$ cat src/rtl/multi_timer.sv
// N-channel tick timer: one shared prescaler feeds independent IDLE/RUN/DONE channels.
// Optional sticky interrupt per channel when MULTI_TIMER_STICKY_IRQ_EN is defined.
module multi_timer #(
  parameter int unsigned N_CHANNELS  = 4,
  parameter int unsigned TIMER_WIDTH = 16,
  parameter int unsigned CLK_FREQ    = 100_000_000,
  parameter int unsigned TICK_HZ     = 1
) (
  input  logic                            clk,
  input  logic                            rst_n,
  input  logic [N_CHANNELS-1:0]           i_start,
  input  logic [N_CHANNELS-1:0]           i_stop,
  input  logic [N_CHANNELS-1:0]           i_clear,
  input  logic [N_CHANNELS-1:0]           i_periodic,
  input  logic [N_CHANNELS*TIMER_WIDTH-1:0] i_limit,
`ifdef MULTI_TIMER_STICKY_IRQ_EN
  input  logic [N_CHANNELS-1:0]           i_irq_ack,
  output logic [N_CHANNELS-1:0]           o_irq,
`endif
  output logic                            o_tick,
  output logic [N_CHANNELS*TIMER_WIDTH-1:0] o_count,
  output logic [N_CHANNELS-1:0]           o_running,
  output logic [N_CHANNELS-1:0]           o_done,
  output logic [N_CHANNELS-1:0]           o_expire
);

  localparam int unsigned DIV   = (TICK_HZ != 0) ? CLK_FREQ / TICK_HZ : 0;
  localparam int unsigned PRE_W = (DIV > 1) ? $clog2(DIV) : 1;

  if ((TICK_HZ == 0) || (DIV == 0) || (DIV * TICK_HZ != CLK_FREQ) || (N_CHANNELS < 1))
  begin : g_bad_cfg
    $error("multi_timer: CLK_FREQ/TICK_HZ must be an integer >= 1 and N_CHANNELS >= 1");
  end

  typedef enum logic [1:0] {IDLE, RUN, DONE} state_e;

  logic [PRE_W-1:0] pre_cnt;
  logic             tick;

  assign tick   = (pre_cnt == PRE_W'(DIV - 1));
  assign o_tick = tick;

  always_ff @(posedge clk or negedge rst_n) begin
    if (!rst_n)    pre_cnt <= '0;
    else if (tick) pre_cnt <= '0;
    else           pre_cnt <= pre_cnt + 1'b1;
  end

  for (genvar k = 0; k < N_CHANNELS; k++) begin : g_ch
    state_e                 state, state_nx;
    logic [TIMER_WIDTH-1:0] count, count_nx, limit, limit_nx;
    logic                   periodic, periodic_nx;
    logic                   expire, expire_nx;

    always_ff @(posedge clk or negedge rst_n) begin
      if (!rst_n) begin
        state    <= IDLE;
        count    <= '0;
        limit    <= '0;
        periodic <= 1'b0;
        expire   <= 1'b0;
      end else begin
        state    <= state_nx;
        count    <= count_nx;
        limit    <= limit_nx;
        periodic <= periodic_nx;
        expire   <= expire_nx;
      end
    end

    // Priority: clear > start > stop > tick; start also discards a coincident tick.
    always_comb begin
      state_nx    = state;
      count_nx    = count;
      limit_nx    = limit;
      periodic_nx = periodic;
      expire_nx   = 1'b0;
      if (i_clear[k]) begin
        state_nx = IDLE;
        count_nx = '0;
      end else if (i_start[k]) begin
        state_nx    = RUN;
        count_nx    = '0;
        limit_nx    = i_limit[k*TIMER_WIDTH +: TIMER_WIDTH];
        periodic_nx = i_periodic[k];
      end else if (i_stop[k]) begin
        if (state == RUN) state_nx = IDLE;
      end else if (tick && (state == RUN)) begin
        if (count == limit) begin
          expire_nx = 1'b1;
          if (periodic) count_nx = '0;
          else          state_nx = DONE;
        end else begin
          count_nx = count + 1'b1;
        end
      end
    end

    assign o_count[k*TIMER_WIDTH +: TIMER_WIDTH] = count;
    assign o_running[k] = (state == RUN);
    assign o_done[k]    = (state == DONE);
    assign o_expire[k]  = expire;

`ifdef MULTI_TIMER_STICKY_IRQ_EN
    // Set off expire_nx so o_irq rises together with o_expire; set beats ack.
    logic irq;
    always_ff @(posedge clk or negedge rst_n) begin
      if (!rst_n)                        irq <= 1'b0;
      else if (expire_nx)                irq <= 1'b1;
      else if (i_clear[k] || i_irq_ack[k]) irq <= 1'b0;
    end
    assign o_irq[k] = irq;
`endif
  end

endmodule

$ cat config.mk
export PLATFORM = ihp-sg13g2
export DESIGN_NAME = multi_timer
export DESIGN_NICKNAME = d
export VERILOG_FILES = /design/src/rtl/multi_timer.sv
export SDC_FILE = /design/constraint.sdc
export NUM_CORES = 1
export LEC_CHECK = 0
export BUFFER_PORTS_ARGS = -buffer_cell sg13g2_buf_4
export CAP_MARGIN = 10
export CORE_MARGIN = 25
export CORE_UTILIZATION = 63
export CTS_BUF_LIST = sg13g2_buf_8
export DETAILED_ROUTE_END_ITERATION = 16
export PLACE_DENSITY = 0.89
export SETUP_SLACK_MARGIN = 0.4
export SYNTH_ARGS = -nofsm -noshare
export SYNTH_HDL_FRONTEND = slang
export SYNTH_SLANG_ARGS = --single-unit
$ cat constraint.sdc
create_clock -name clk -period 4.6 [get_ports clk]
set_input_delay 0.92 -clock clk [delete_from_list [all_inputs] [get_ports clk]]
set_output_delay 0.92 -clock clk [all_outputs]
set_load 0.01 [all_outputs]
==> impl_metrics.py, run 1 <==
metrics = {
    "final_layout": {
        "syn_to_final_growth_pct": 19.3,
        "post-route-util_pct": 77.6,
        "fillCellCount": 1028,
        "antenna_cells": 0,
        "mostFrequentLayoutCell": "dfrbpq_1",
        "fin_nets": 1226,
        "final_cell_mix": "dfrbpq_1, buf_4, mux2_1",
        "fin_area_um2": 20100,
        "drive_gt1_share_pct": 19.1,
    },
    "placed_design": {
        "portBuffers": 158,
        "dp_slack_ns": 2.32,
        "place_area_um2": 18800,
        "dpl.hpwl_um": 26200,
        "place.gp.congestion": 0.544,
    },
    "status": {
        "violations": "max-fanout violations",
        "status": "complete, but fails checks",
    },
    "global_routing": {
        "grt_use_total_pct": 9.89,
        "grt_max_degree": 17,
        "overflow": 0,
        "grt_pass1_wl_um": 52500,
        "antenna_found_initial": 0,
        "grt_pass1_vias": 7663,
    },
    "clocking": {
        "cts_buffer_depth": 3,
        "ctsHoldBuffers": 0,
        "numCtsBuffers": 49,
        "clkLatencyLatePin_ns": 0.31,
        "clk_pin_slew_ns": 0.02,
        "cts_setup_buffers": 0,
        "h-tree-depth": 5,
        "cts_tree": "built",
        "ctsRootBufferMaster": "buf_8",
        "cts.sink_count": 171,
        "cts_resized": 0,
    },
    "floorplanning": {
        "dieArea_um2": 45500,
        "initial_utilization_pct": 65.1,
        "core_area_um2": 25800,
        "pin_count": 159,
        "fp.dieH_um": 213,
        "placement_rows": 42,
        "n_tap_cell": 0,
        "die_w_um": 213,
    },
    "route": {
        "firstDrtPassIters": 5,
        "wl_per_cell_um": 29.5,
        "via_count": 7523,
        "ant_nets": 0,
        "drtIter0Drc": 417,
        "routed_wl_um": 34000,
        "drt-vias-per-instance": 6.52,
        "drc": 0,
    },
    "sta": {
        "fin_ws_ns": 2.32,
        "totalNegativeSetupSlack_ns": 0,
        "drv_slew": 0,
        "worst_slew_pin_slew_ns": 0.549,
        "slew_headroom_pct": 78.1,
        "fin_crit_sh_pct": 49.7,
        "min_period_ns": 2.28,
        "hold_viol_final": 0,
        "drv_fanout": 1,
        "setup_violations": 0,
        "timing.fmax_ghz": 0.438,
        "clock_skew_ns": 0.0107,
        "rsz0062_at_grt": "false",
    },
    "synthesis": {
        "syn_area_um2": 16800,
        "synth_nets": 1030,
        "avgSynthCellArea_um2": 17.7,
        "synthTopCellsByArea": "dfrbpq_1, mux2_1, xor2_1",
        "synthFlopType": "dfrbpq_1",
        "yosysWarnings": 1,
        "syn_inst": 948,
        "ys_types": 35,
        "synth_area_leader_cell": "dfrbpq_1",
        "seq_area_frac_synth_pct": 49.8,
        "yosys_register_bits": 171,
        "synth_top_area_share_pct": 49.8,
    },
    "worst_setup_path": {
        "crit_type": "register to primary output",
        "critical_path.top_delay_family": "simple AND/OR/NAND/NOR gates",
        "cp_slowest_cell": "and4_2",
        "cp_num_buf_inv": 2,
        "cp_max_fo": 6,
        "critPathLaunch": "pre_cnt[0]",
        "start_kind": "register",
        "required_ns": 3.68,
        "path_cells": "and4_1 > and4_2 > nand2_1 > inv_1 > buf_4",
        "critPathCaptureType": "primary output",
        "rr_startpoint": "pre_cnt[0]",
        "cpPeakStageDelay_ns": 0.26,
        "critPathArrivalTime_ns": 1.36,
    },
    "power_and_ir_drop": {
        "power.leakage_nw": 515,
        "p_total_w": 0.00358,
        "cellPowerDensity_nw_per_um2": 179,
        "ir_drop_mv": 2.33,
    },
    "worst_hold_path": {
        "hp-class": "register to register",
        "hp-start": "pre_cnt[3]",
    },
    "job": {
        "maxCapViolations": 0,
    },
}
stage by stage:
step | instances | hold slack, ns
5_1_grt | 1153 | 0.324
3_3_place_gp | 1093 | 0.288
3_5_place_dp | 1093 | 0.292
2_1_floorplan | 948 | 0.269
6_report | 1153 | 0.297
4_1_cts | 1153 | 0.301
cell usage after synthesis (2+ instances only):
cell type	number
nand3b_1	8
a21o_1	32
nor2b_1	14
nor4_2	4
buf_4	9
nand3_1	58
a21oi_1	29
or4_1	2
or2_1	12
a21oi_2	2
or3_1	11
and4_1	11
o21ai_1	57
xnor2_1	21
nor4_1	26
nor2_1	40
a22oi_1	4
nand2b_1	10
nand2_1	38
and2_1	9
dfrbpq_1	171
nor3_1	68
xor2_1	69
buf_2	23
inv_1	50
nand4_1	30
mux2_1	79
nor3_2	4
buf_8	4
buf_1	48
path summary, 6_finish.rpt:
kind	to	slack, ns	cells past startpoint
min in group asynchronous	g_ch[3].limit[15]	0.81	1
setup / recovery	o_tick	2.32	5
hold / removal	pre_cnt[3]	0.30	1
max in group asynchronous	g_ch[0].limit[5]	2.81	5
hold reg to reg	pre_cnt[3]	0.30	1
setup reg to reg	g_ch[3].count[12]	2.34	8
flip-flops by register name, indices dropped and copies added, names as in the netlist:
signal	count
g_ch.count	64
g_ch.state	8
g_ch.limit	64
g_ch.periodic	4
g_ch.expire	4
pre_cnt	27
logic make-up (layout without fill, tap and decap cells):
kind of cell	after synthesis	count (layout)	share of synthesized area, %
and+or+nand+nor	349	349	20.0
DFF	171	171	49.8
buffers and inverters	134	339	6.27
AOI/OAI and AO/OA	125	125	7.58
xor gates and xnor gates	90	90	7.77
muxes	79	79	8.53
layer usage:
metal	wire [µm]	up-vias	track usage, %
Metal1	-	3831	-
Metal2	18500	3480	25.9
Metal3	14300	208	14.7
Metal4	1170	4	0.251
Metal5	11	-	0
where the power goes:
part	internal [W]	switching, W
logic	0.000124	0.0000918
clock network	0.000786	0.000441
registers	0.00210	0.0000381
final cells by class:
type	instances	area [µm²]	share of cell area [%]
Clock buffer	49	1160	5.76
Clock inverter	11	59.9	0.299
Inverter	50	272	1.36
Multi-Input combinational cell	643	7380	36.8
Sequential cell	171	8380	41.8
Timing Repair Buffer	229	2810	14.0
No activity file was read; power rests on OpenSTA's default activity.
==> run 2, diff against run 1 <==
--- a/config.mk
+++ b/config.mk
@@ -8,10 +8,10 @@
 export BUFFER_PORTS_ARGS = -buffer_cell sg13g2_buf_4
 export CAP_MARGIN = 10
 export CORE_MARGIN = 25
-export CORE_UTILIZATION = 63
+export CORE_UTILIZATION = 53
 export CTS_BUF_LIST = sg13g2_buf_8
 export DETAILED_ROUTE_END_ITERATION = 16
-export PLACE_DENSITY = 0.89
+export PLACE_DENSITY = 0.8
 export SETUP_SLACK_MARGIN = 0.4
 export SYNTH_ARGS = -nofsm -noshare
 export SYNTH_HDL_FRONTEND = slang
==> constraint.sdc (replaced) <==
create_clock -name clk -period 1.9 [get_ports clk]
set_input_delay 0.38 -clock clk [delete_from_list [all_inputs] [get_ports clk]]
set_output_delay 0.38 -clock clk [all_outputs]
set_load 0.01 [all_outputs]
==> run 2 against run 1 <==
Compared with the run above: the flow still finishes with violations (max-fanout violations); final cell count rose by 10%; die area up 14%; sequential share of layout area down 3.3 points; highest routed layer unchanged.
==> impl_metrics.py, run 2 (synthesis results as in run 1) <==
metrics = {
    "sta": {
        "fin_ws_ns": 0.299,
        "timing.fmax_ghz": 0.625,
        "slew_headroom_pct": 82.0,
        "rsz0062_at_grt": "true",
        "drv_slew": 0,
        "fin_crit_sh_pct": 84.3,
        "worst_slew_pin_slew_ns": 0.452,
        "hold_ws_ns": 0.207,
        "hold_viol_final": 0,
        "totalNegativeSetupSlack_ns": 0,
        "setup_violations": 0,
        "drv_fanout": 1,
        "clock_skew_ns": 0.0149,
        "min_period_ns": 1.60,
    },
    "worst_setup_path": {
        "cpPeakStageDelay_ns": 0.21,
        "critPathCaptureType": "register",
        "required_ns": 2.07,
        "cp_num_buf_inv": 3,
        "crit_type": "register to register",
        "critical_path.top_delay_family": "simple AND/OR/NAND/NOR gates",
        "cp_max_fo": 7,
        "path_cells": "and4_2 > nand4_1 > buf_1 > nor4_2 > a221oi_1 > buf_2 > buf_4 > or3_1 > a21oi_1",
        "critPathArrivalTime_ns": 1.77,
        "cp_slowest_cell": "and4_2",
        "start_kind": "register",
    },
    "final_layout": {
        "fin_nets": 1346,
        "mostFrequentLayoutCell": "buf_4",
        "syn_to_final_growth_pct": 30.6,
        "final_cell_mix": "buf_4, buf_1, dfrbpq_1",
        "drive_gt1_share_pct": 30.2,
        "reg.largest.list": "g_ch.count: 64 flops, g_ch.limit: 64 flops, pre_cnt: 27 flops",
        "antenna_cells": 0,
    },
    "floorplanning": {
        "initial_utilization_pct": 54.4,
        "n_tap_cell": 0,
        "core_area_um2": 30900,
        "pin_count": 159,
        "dieArea_um2": 52000,
        "die_w_um": 228,
        "placement_rows": 46,
        "fp.dieH_um": 228,
    },
    "power_and_ir_drop": {
        "pwr-share-seq_pct": 59.6,
        "ir_drop_mv": 6.88,
        "intPower_w": 0.00731,
        "switching_share_pct": 16.1,
        "cellPowerDensity_nw_per_um2": 397,
        "p_total_w": 0.00872,
        "switchingPower_w": 0.00140,
        "power.leakage_nw": 742,
        "p_clk_share_pct": 34.1,
        "p_comb_share_pct": 6.3,
    },
    "job": {
        "maxCapViolations": 0,
    },
    "clocking": {
        "cts.sink_count": 171,
        "h-tree-depth": 5,
        "ctsRootBufferMaster": "buf_8",
        "cts_buffer_depth": 3,
        "cts_tree": "built",
        "numCtsBuffers": 49,
        "clkLatencyLatePin_ns": 0.31,
        "clk_pin_slew_ns": 0.03,
    },
    "route": {
        "drt-vias-per-instance": 6.36,
        "ant_nets": 0,
        "via_count": 8100,
        "wl_per_cell_um": 29.7,
        "routed_wl_um": 37800,
        "drc": 0,
        "drtIter0Drc": 408,
        "firstDrtPassIters": 4,
    },
    "placed_design": {
        "place.gp.congestion": 0.544,
        "dp_slack_ns": 0.144,
        "portBuffers": 158,
        "dpl.hpwl_um": 26700,
    },
    "global_routing": {
        "overflow": 0,
        "antenna_found_initial": 0,
        "grt_use_total_pct": 9.00,
        "grt_pass1_vias": 8054,
        "grt_max_degree": 17,
        "grt_pass1_wl_um": 54800,
    },
    "status": {
        "violations": "max-fanout violations",
        "status": "complete, but fails checks",
    },
    "worst_hold_path": {
        "hp-class": "primary input to register",
    },
}
==> run 2: cell type report <==
type                       count  area (µm²)
multi-input combinational    643        7880
fill                        1311        8920
clock buffer                  49        1160
inverter                      50         274
clock inverter                11        59.9
sequential                   171        8450
timing repair buffer         349        4150
==> run 2: repair_timing <==
action,in CTS,in global routing
setup endpoints to repair,79,76
hold buffers,0,0
pin swaps,20,40
gates resized for setup,60,112
setup buffers,35,49
==> run 2: stage by stage <==
step,std cells,instance area [µm²],utilization [%]
6_report,1273,22000,71.1
5_1_grt,1273,22000,71.1
2_1_floorplan,948,16800,-
3_5_place_dp,1129,19200,62.0
4_1_cts,1224,20900,67.6
3_3_place_gp,1129,19200,62.0
==> run 2: final timing paths <==
| kind | cells after the start | slack (ns) | endpoint | start |
|---|---|---|---|---|
| min in group asynchronous | 2 | 0.44 | g_ch[0].count[0] | rst_n |
| hold reg to reg | 1 | 0.31 | pre_cnt[2] | pre_cnt[2] |
| hold / removal | 2 | 0.21 | g_ch[3].state[0] | i_clear[3] |
| max in group asynchronous | 4 | 0.99 | pre_cnt[3] | rst_n |
| setup / recovery | 9 | 0.30 | g_ch[3].count[13] | pre_cnt[13] |
| setup reg to reg | 9 | 0.30 | g_ch[3].count[13] | pre_cnt[13] |
==> run 2: power groups by stage <==
| stage | Combinational, W | Clock [W] | Sequential [W] |
|---|---|---|---|
| 6_report | 0.000552 | 0.00297 | 0.00519 |
| 5_1_grt | 0.000600 | 0.00315 | 0.00521 |
| 3_5_place_dp | 0.000518 | 0 | 0.00522 |
| 3_3_place_gp | 0.000504 | 0 | 0.00522 |
| 4_1_cts | 0.000539 | 0.00300 | 0.00519 |
| 2_1_floorplan | 0.000301 | 0 | 0.00520 |
==> run 2: per-layer routing <==
layer   track usage (%)  wire (µm)
Metal3             14.0      15700
Metal2             22.7      20600
Metal4            0.271       1470
Metal5                0         24
==> run 3, diff against run 2 <==
--- a/config.mk
+++ b/config.mk
@@ -5,13 +5,14 @@
 export SDC_FILE = /design/constraint.sdc
 export NUM_CORES = 1
 export LEC_CHECK = 0
+export ABC_AREA = 1
 export BUFFER_PORTS_ARGS = -buffer_cell sg13g2_buf_4
 export CAP_MARGIN = 10
 export CORE_MARGIN = 25
-export CORE_UTILIZATION = 53
+export CORE_UTILIZATION = 58
 export CTS_BUF_LIST = sg13g2_buf_8
 export DETAILED_ROUTE_END_ITERATION = 16
-export PLACE_DENSITY = 0.8
+export PLACE_DENSITY = 0.84
 export SETUP_SLACK_MARGIN = 0.4
 export SYNTH_ARGS = -nofsm -noshare
 export SYNTH_HDL_FRONTEND = slang
==> constraint.sdc (replaced) <==
create_clock -name clk -period 1.61 [get_ports clk]
set_input_delay 0.322 -clock clk [delete_from_list [all_inputs] [get_ports clk]]
set_output_delay 0.322 -clock clk [all_outputs]
set_load 0.01 [all_outputs]
==> run 3 against run 2 <==
Compared with the run above: the flow finishes with violations (max-fanout violations, negative setup slack); sequential share of layout area is 0.45 points lower; total power is 20% higher; area after synthesis is 8.5% lower; sequential power is 18% higher; clock-buffer cell count stayed put; flip-flop and latch count stayed put; synthesized cell count is 5.1% lower; first-iteration DRC count is 76% higher; combinational power is 39% higher; critical path type unchanged; critical endpoint is now g_ch[0].count[3]; largest cell class unchanged; largest power group unchanged.
==> impl_metrics.py, run 3 <==
metrics = {
    "global_routing": {
        "grt_pass1_vias": 8120,
        "overflow": 0,
        "grt_pass1_wl_um": 56400,
        "antenna_found_initial": 0,
        "grt_use_total_pct": 10.7,
        "grt_max_degree": 17,
    },
    "sta": {
        "slew_headroom_pct": 88.6,
        "fin_crit_sh_pct": 121,
        "hold_viol_final": 0,
        "timing.fmax_ghz": 0.513,
        "worst_slew_pin_slew_ns": 0.287,
        "drv_fanout": 1,
        "fin_ws_ns": -0.340,
        "setup_violations": 96,
        "rsz0062_at_grt": "true",
        "min_period_ns": 1.95,
        "clock_skew_ns": 0.0102,
        "drv_slew": 0,
    },
    "synthesis": {
        "yosys_register_bits": 171,
        "synth_nets": 982,
        "synth_top_area_share_pct": 54.5,
        "ys_top_cells_by_count": "dfrbpq_1, nand2_1, inv_1, nor2_1, o21ai_1",
        "synthFlopType": "dfrbpq_1",
        "seq_area_frac_synth_pct": 54.5,
        "synth_area_leader_cell": "dfrbpq_1",
        "yosysWarnings": 1,
        "ys_types": 30,
        "yosysMostFrequentCell": "dfrbpq_1",
        "syn_area_um2": 15400,
        "avgSynthCellArea_um2": 17.1,
        "synthTopCellsByArea": "dfrbpq_1, mux2_1, nand2_1",
        "syn_inst": 900,
    },
    "final_layout": {
        "fin_area_um2": 22100,
        "final_cell_mix": "buf_1, buf_4, dfrbpq_1",
        "drive_gt1_share_pct": 32.5,
        "antenna_cells": 0,
        "fin_nets": 1421,
        "mostFrequentLayoutCell": "buf_1",
        "syn_to_final_growth_pct": 43.7,
        "fillCellCount": 720,
        "regArea_um2": 8400,
        "reg.largest.list": "g_ch.count: 64 flops, g_ch.limit: 64 flops, pre_cnt: 27 flops",
        "multiInputGateArea_um2": 6630,
    },
    "worst_setup_path": {
        "path_cells": "nand3_1 > nor3_2 > nand2_2 > nor2_2 > buf_1 > nand2_2 > inv_2 > nand2_2 > buf_2 > buf_8 > nor3_2 > o21ai_1 > nand2_2 > nand2_2 > buf_4 > o21ai_1",
        "cpPeakStageDelay_ns": 0.19,
        "critical_path.top_delay_family": "simple AND/OR/NAND/NOR gates",
        "critPathCaptureType": "register",
        "reg2reg_depth": 16,
        "cp_slowest_cell": "dfrbpq_2",
        "crit_type": "register to register",
        "r2r_end": "g_ch[0].count[3]",
        "rr_startpoint": "pre_cnt[1]",
        "cp_max_fo": 5,
        "start_kind": "register",
        "r2r_slack_ns": -0.34,
        "required_ns": 1.77,
        "cp_num_buf_inv": 5,
        "cpMostUsedCell": "nand2_2",
        "critPathArrivalTime_ns": 2.11,
    },
    "clocking": {
        "cts_tree": "built",
        "clk_pin_slew_ns": 0.03,
        "h-tree-depth": 5,
        "numCtsBuffers": 49,
        "clkLatencyLatePin_ns": 0.31,
        "cts_buffer_depth": 3,
        "cts.sink_count": 171,
        "ctsRootBufferMaster": "buf_8",
    },
    "placed_design": {
        "dp_slack_ns": -0.00733,
        "portBuffers": 158,
        "place_area_um2": 18500,
        "dpl.hpwl_um": 24700,
        "place.gp.congestion": 0.538,
    },
    "route": {
        "drc": 0,
        "drtIter0Drc": 719,
        "firstDrtPassIters": 5,
        "routed_wl_um": 42300,
        "via_count": 8453,
        "drt-vias-per-instance": 6.27,
        "ant_nets": 0,
        "wl_per_cell_um": 31.4,
    },
    "power_and_ir_drop": {
        "ir_drop_mv": 18.2,
        "cellPowerDensity_nw_per_um2": 473,
        "power.leakage_nw": 474,
    },
    "floorplanning": {
        "n_tap_cell": 0,
        "initial_utilization_pct": 59.7,
        "core_area_um2": 25800,
        "die_w_um": 213,
        "fp.dieH_um": 213,
        "pin_count": 159,
        "dieArea_um2": 45300,
        "placement_rows": 42,
    },
    "status": {
        "status": "complete, but fails checks",
        "violations": "max-fanout violations, negative setup slack",
    },
    "worst_hold_path": {
        "hp-start": "i_limit[18]",
        "hold_path_end": "g_ch[1].limit[2]",
        "whs_path_depth": 3,
        "hp-class": "primary input to register",
    },
    "job": {
        "maxCapViolations": 0,
    },
}
## run 3: changes by cell type in the layout (fill, tap and decap cells not counted), moves of 24 or more
cell      change
inv_1        +51
xor2_1       -46
buf_1        +43
nand2_1      +42
nand2_2      +39
a21o_1       -32
nor3_1       -30
nor2_2       +26
xnor2_1      +25
dfrbpq_1     +24
dfrbpq_2     -24
## run 3: worst max path at each step
stage                                  from                end  slack [ns]  cells after the start
final                            pre_cnt[1]   g_ch[0].count[3]       -0.34                     16
after CTS                        pre_cnt[2]         pre_cnt[7]       -0.05                     20
after floorplan                  pre_cnt[1]        pre_cnt[26]       0.001                     10
after global routing             pre_cnt[1]         pre_cnt[7]       -0.48                     20
after global placement     g_ch[1].count[2]  g_ch[1].count[13]        0.02                     11
after detailed placement  g_ch[1].count[14]  g_ch[1].count[10]      -0.007                     10
## run 3: power breakdown
group | switching (W) | internal (W)
Combinational | 0.000346 | 0.000423
Sequential | 0.000123 | 0.00601
Clock | 0.00130 | 0.00225
## run 3: logic make-up after synthesis
group / after synthesis / share of synthesized area [%]
AND/OR/NAND/NOR: 335 / 18.7
flip-flops: 171 / 54.5
buffers and inverters: 137 / 5.56
AO/OA/AOI/OAI: 130 / 7.90
XOR/XNOR: 69 / 6.51
multiplexers: 58 / 6.84
## run 3: routing by layer
layer	global-route usage, %	up-vias	routed length, µm
Metal1	-	3997	-
Metal2	27.5	3968	21600
Metal5	0	-	0
Metal4	1.10	0	3670
Metal3	15.8	488	17100
## run 3: timing repair
action	4_1_cts	5_1_grt
pin swaps	38	37
hold buffers	0	0
setup buffers	109	32
setup endpoints to repair	91	100
hold endpoints to repair	0	0
resized for setup	106	84
## run 3: layout make-up
| class | count | share of cell area (%) |
|---|---|---|
| Sequential cell | 171 | 38.0 |
| Timing Repair Buffer | 416 | 23.5 |
| Inverter | 109 | 2.96 |
| Clock buffer | 49 | 5.23 |
| Clock inverter | 12 | 0.295 |
| Multi-Input combinational cell | 592 | 30.0 |
## run 3: worst reg2reg max path: stages, from the launching register on
cell      delay [ns]
dfrbpq_2        0.19
nand3_1         0.14
nor3_2          0.15
nand2_2         0.09
nor2_2          0.08
buf_1           0.09
nand2_2         0.06
inv_2           0.03
nand2_2         0.05
buf_2           0.09
buf_8           0.08
nor3_2          0.13
o21ai_1         0.13
nand2_2         0.12
nand2_2         0.11
buf_4           0.11
o21ai_1         0.13
## run 3: per-stage QoR
stage	total power [W]	TNS, ns	cells	hold slack [ns]	util [%]
6_report	0.0105	-22.19	1349	0.189	85.8
5_1_grt	0.0107	-36.35	1349	0.166	85.8
4_1_cts	0.0103	-0.194	1317	0.173	82.8
3_5_place_dp	0.00682	-0.0233	1147	0.260	71.9
3_3_place_gp	0.00679	0	1147	0.256	71.9
2_1_floorplan	0.00651	0	900	0.245	-
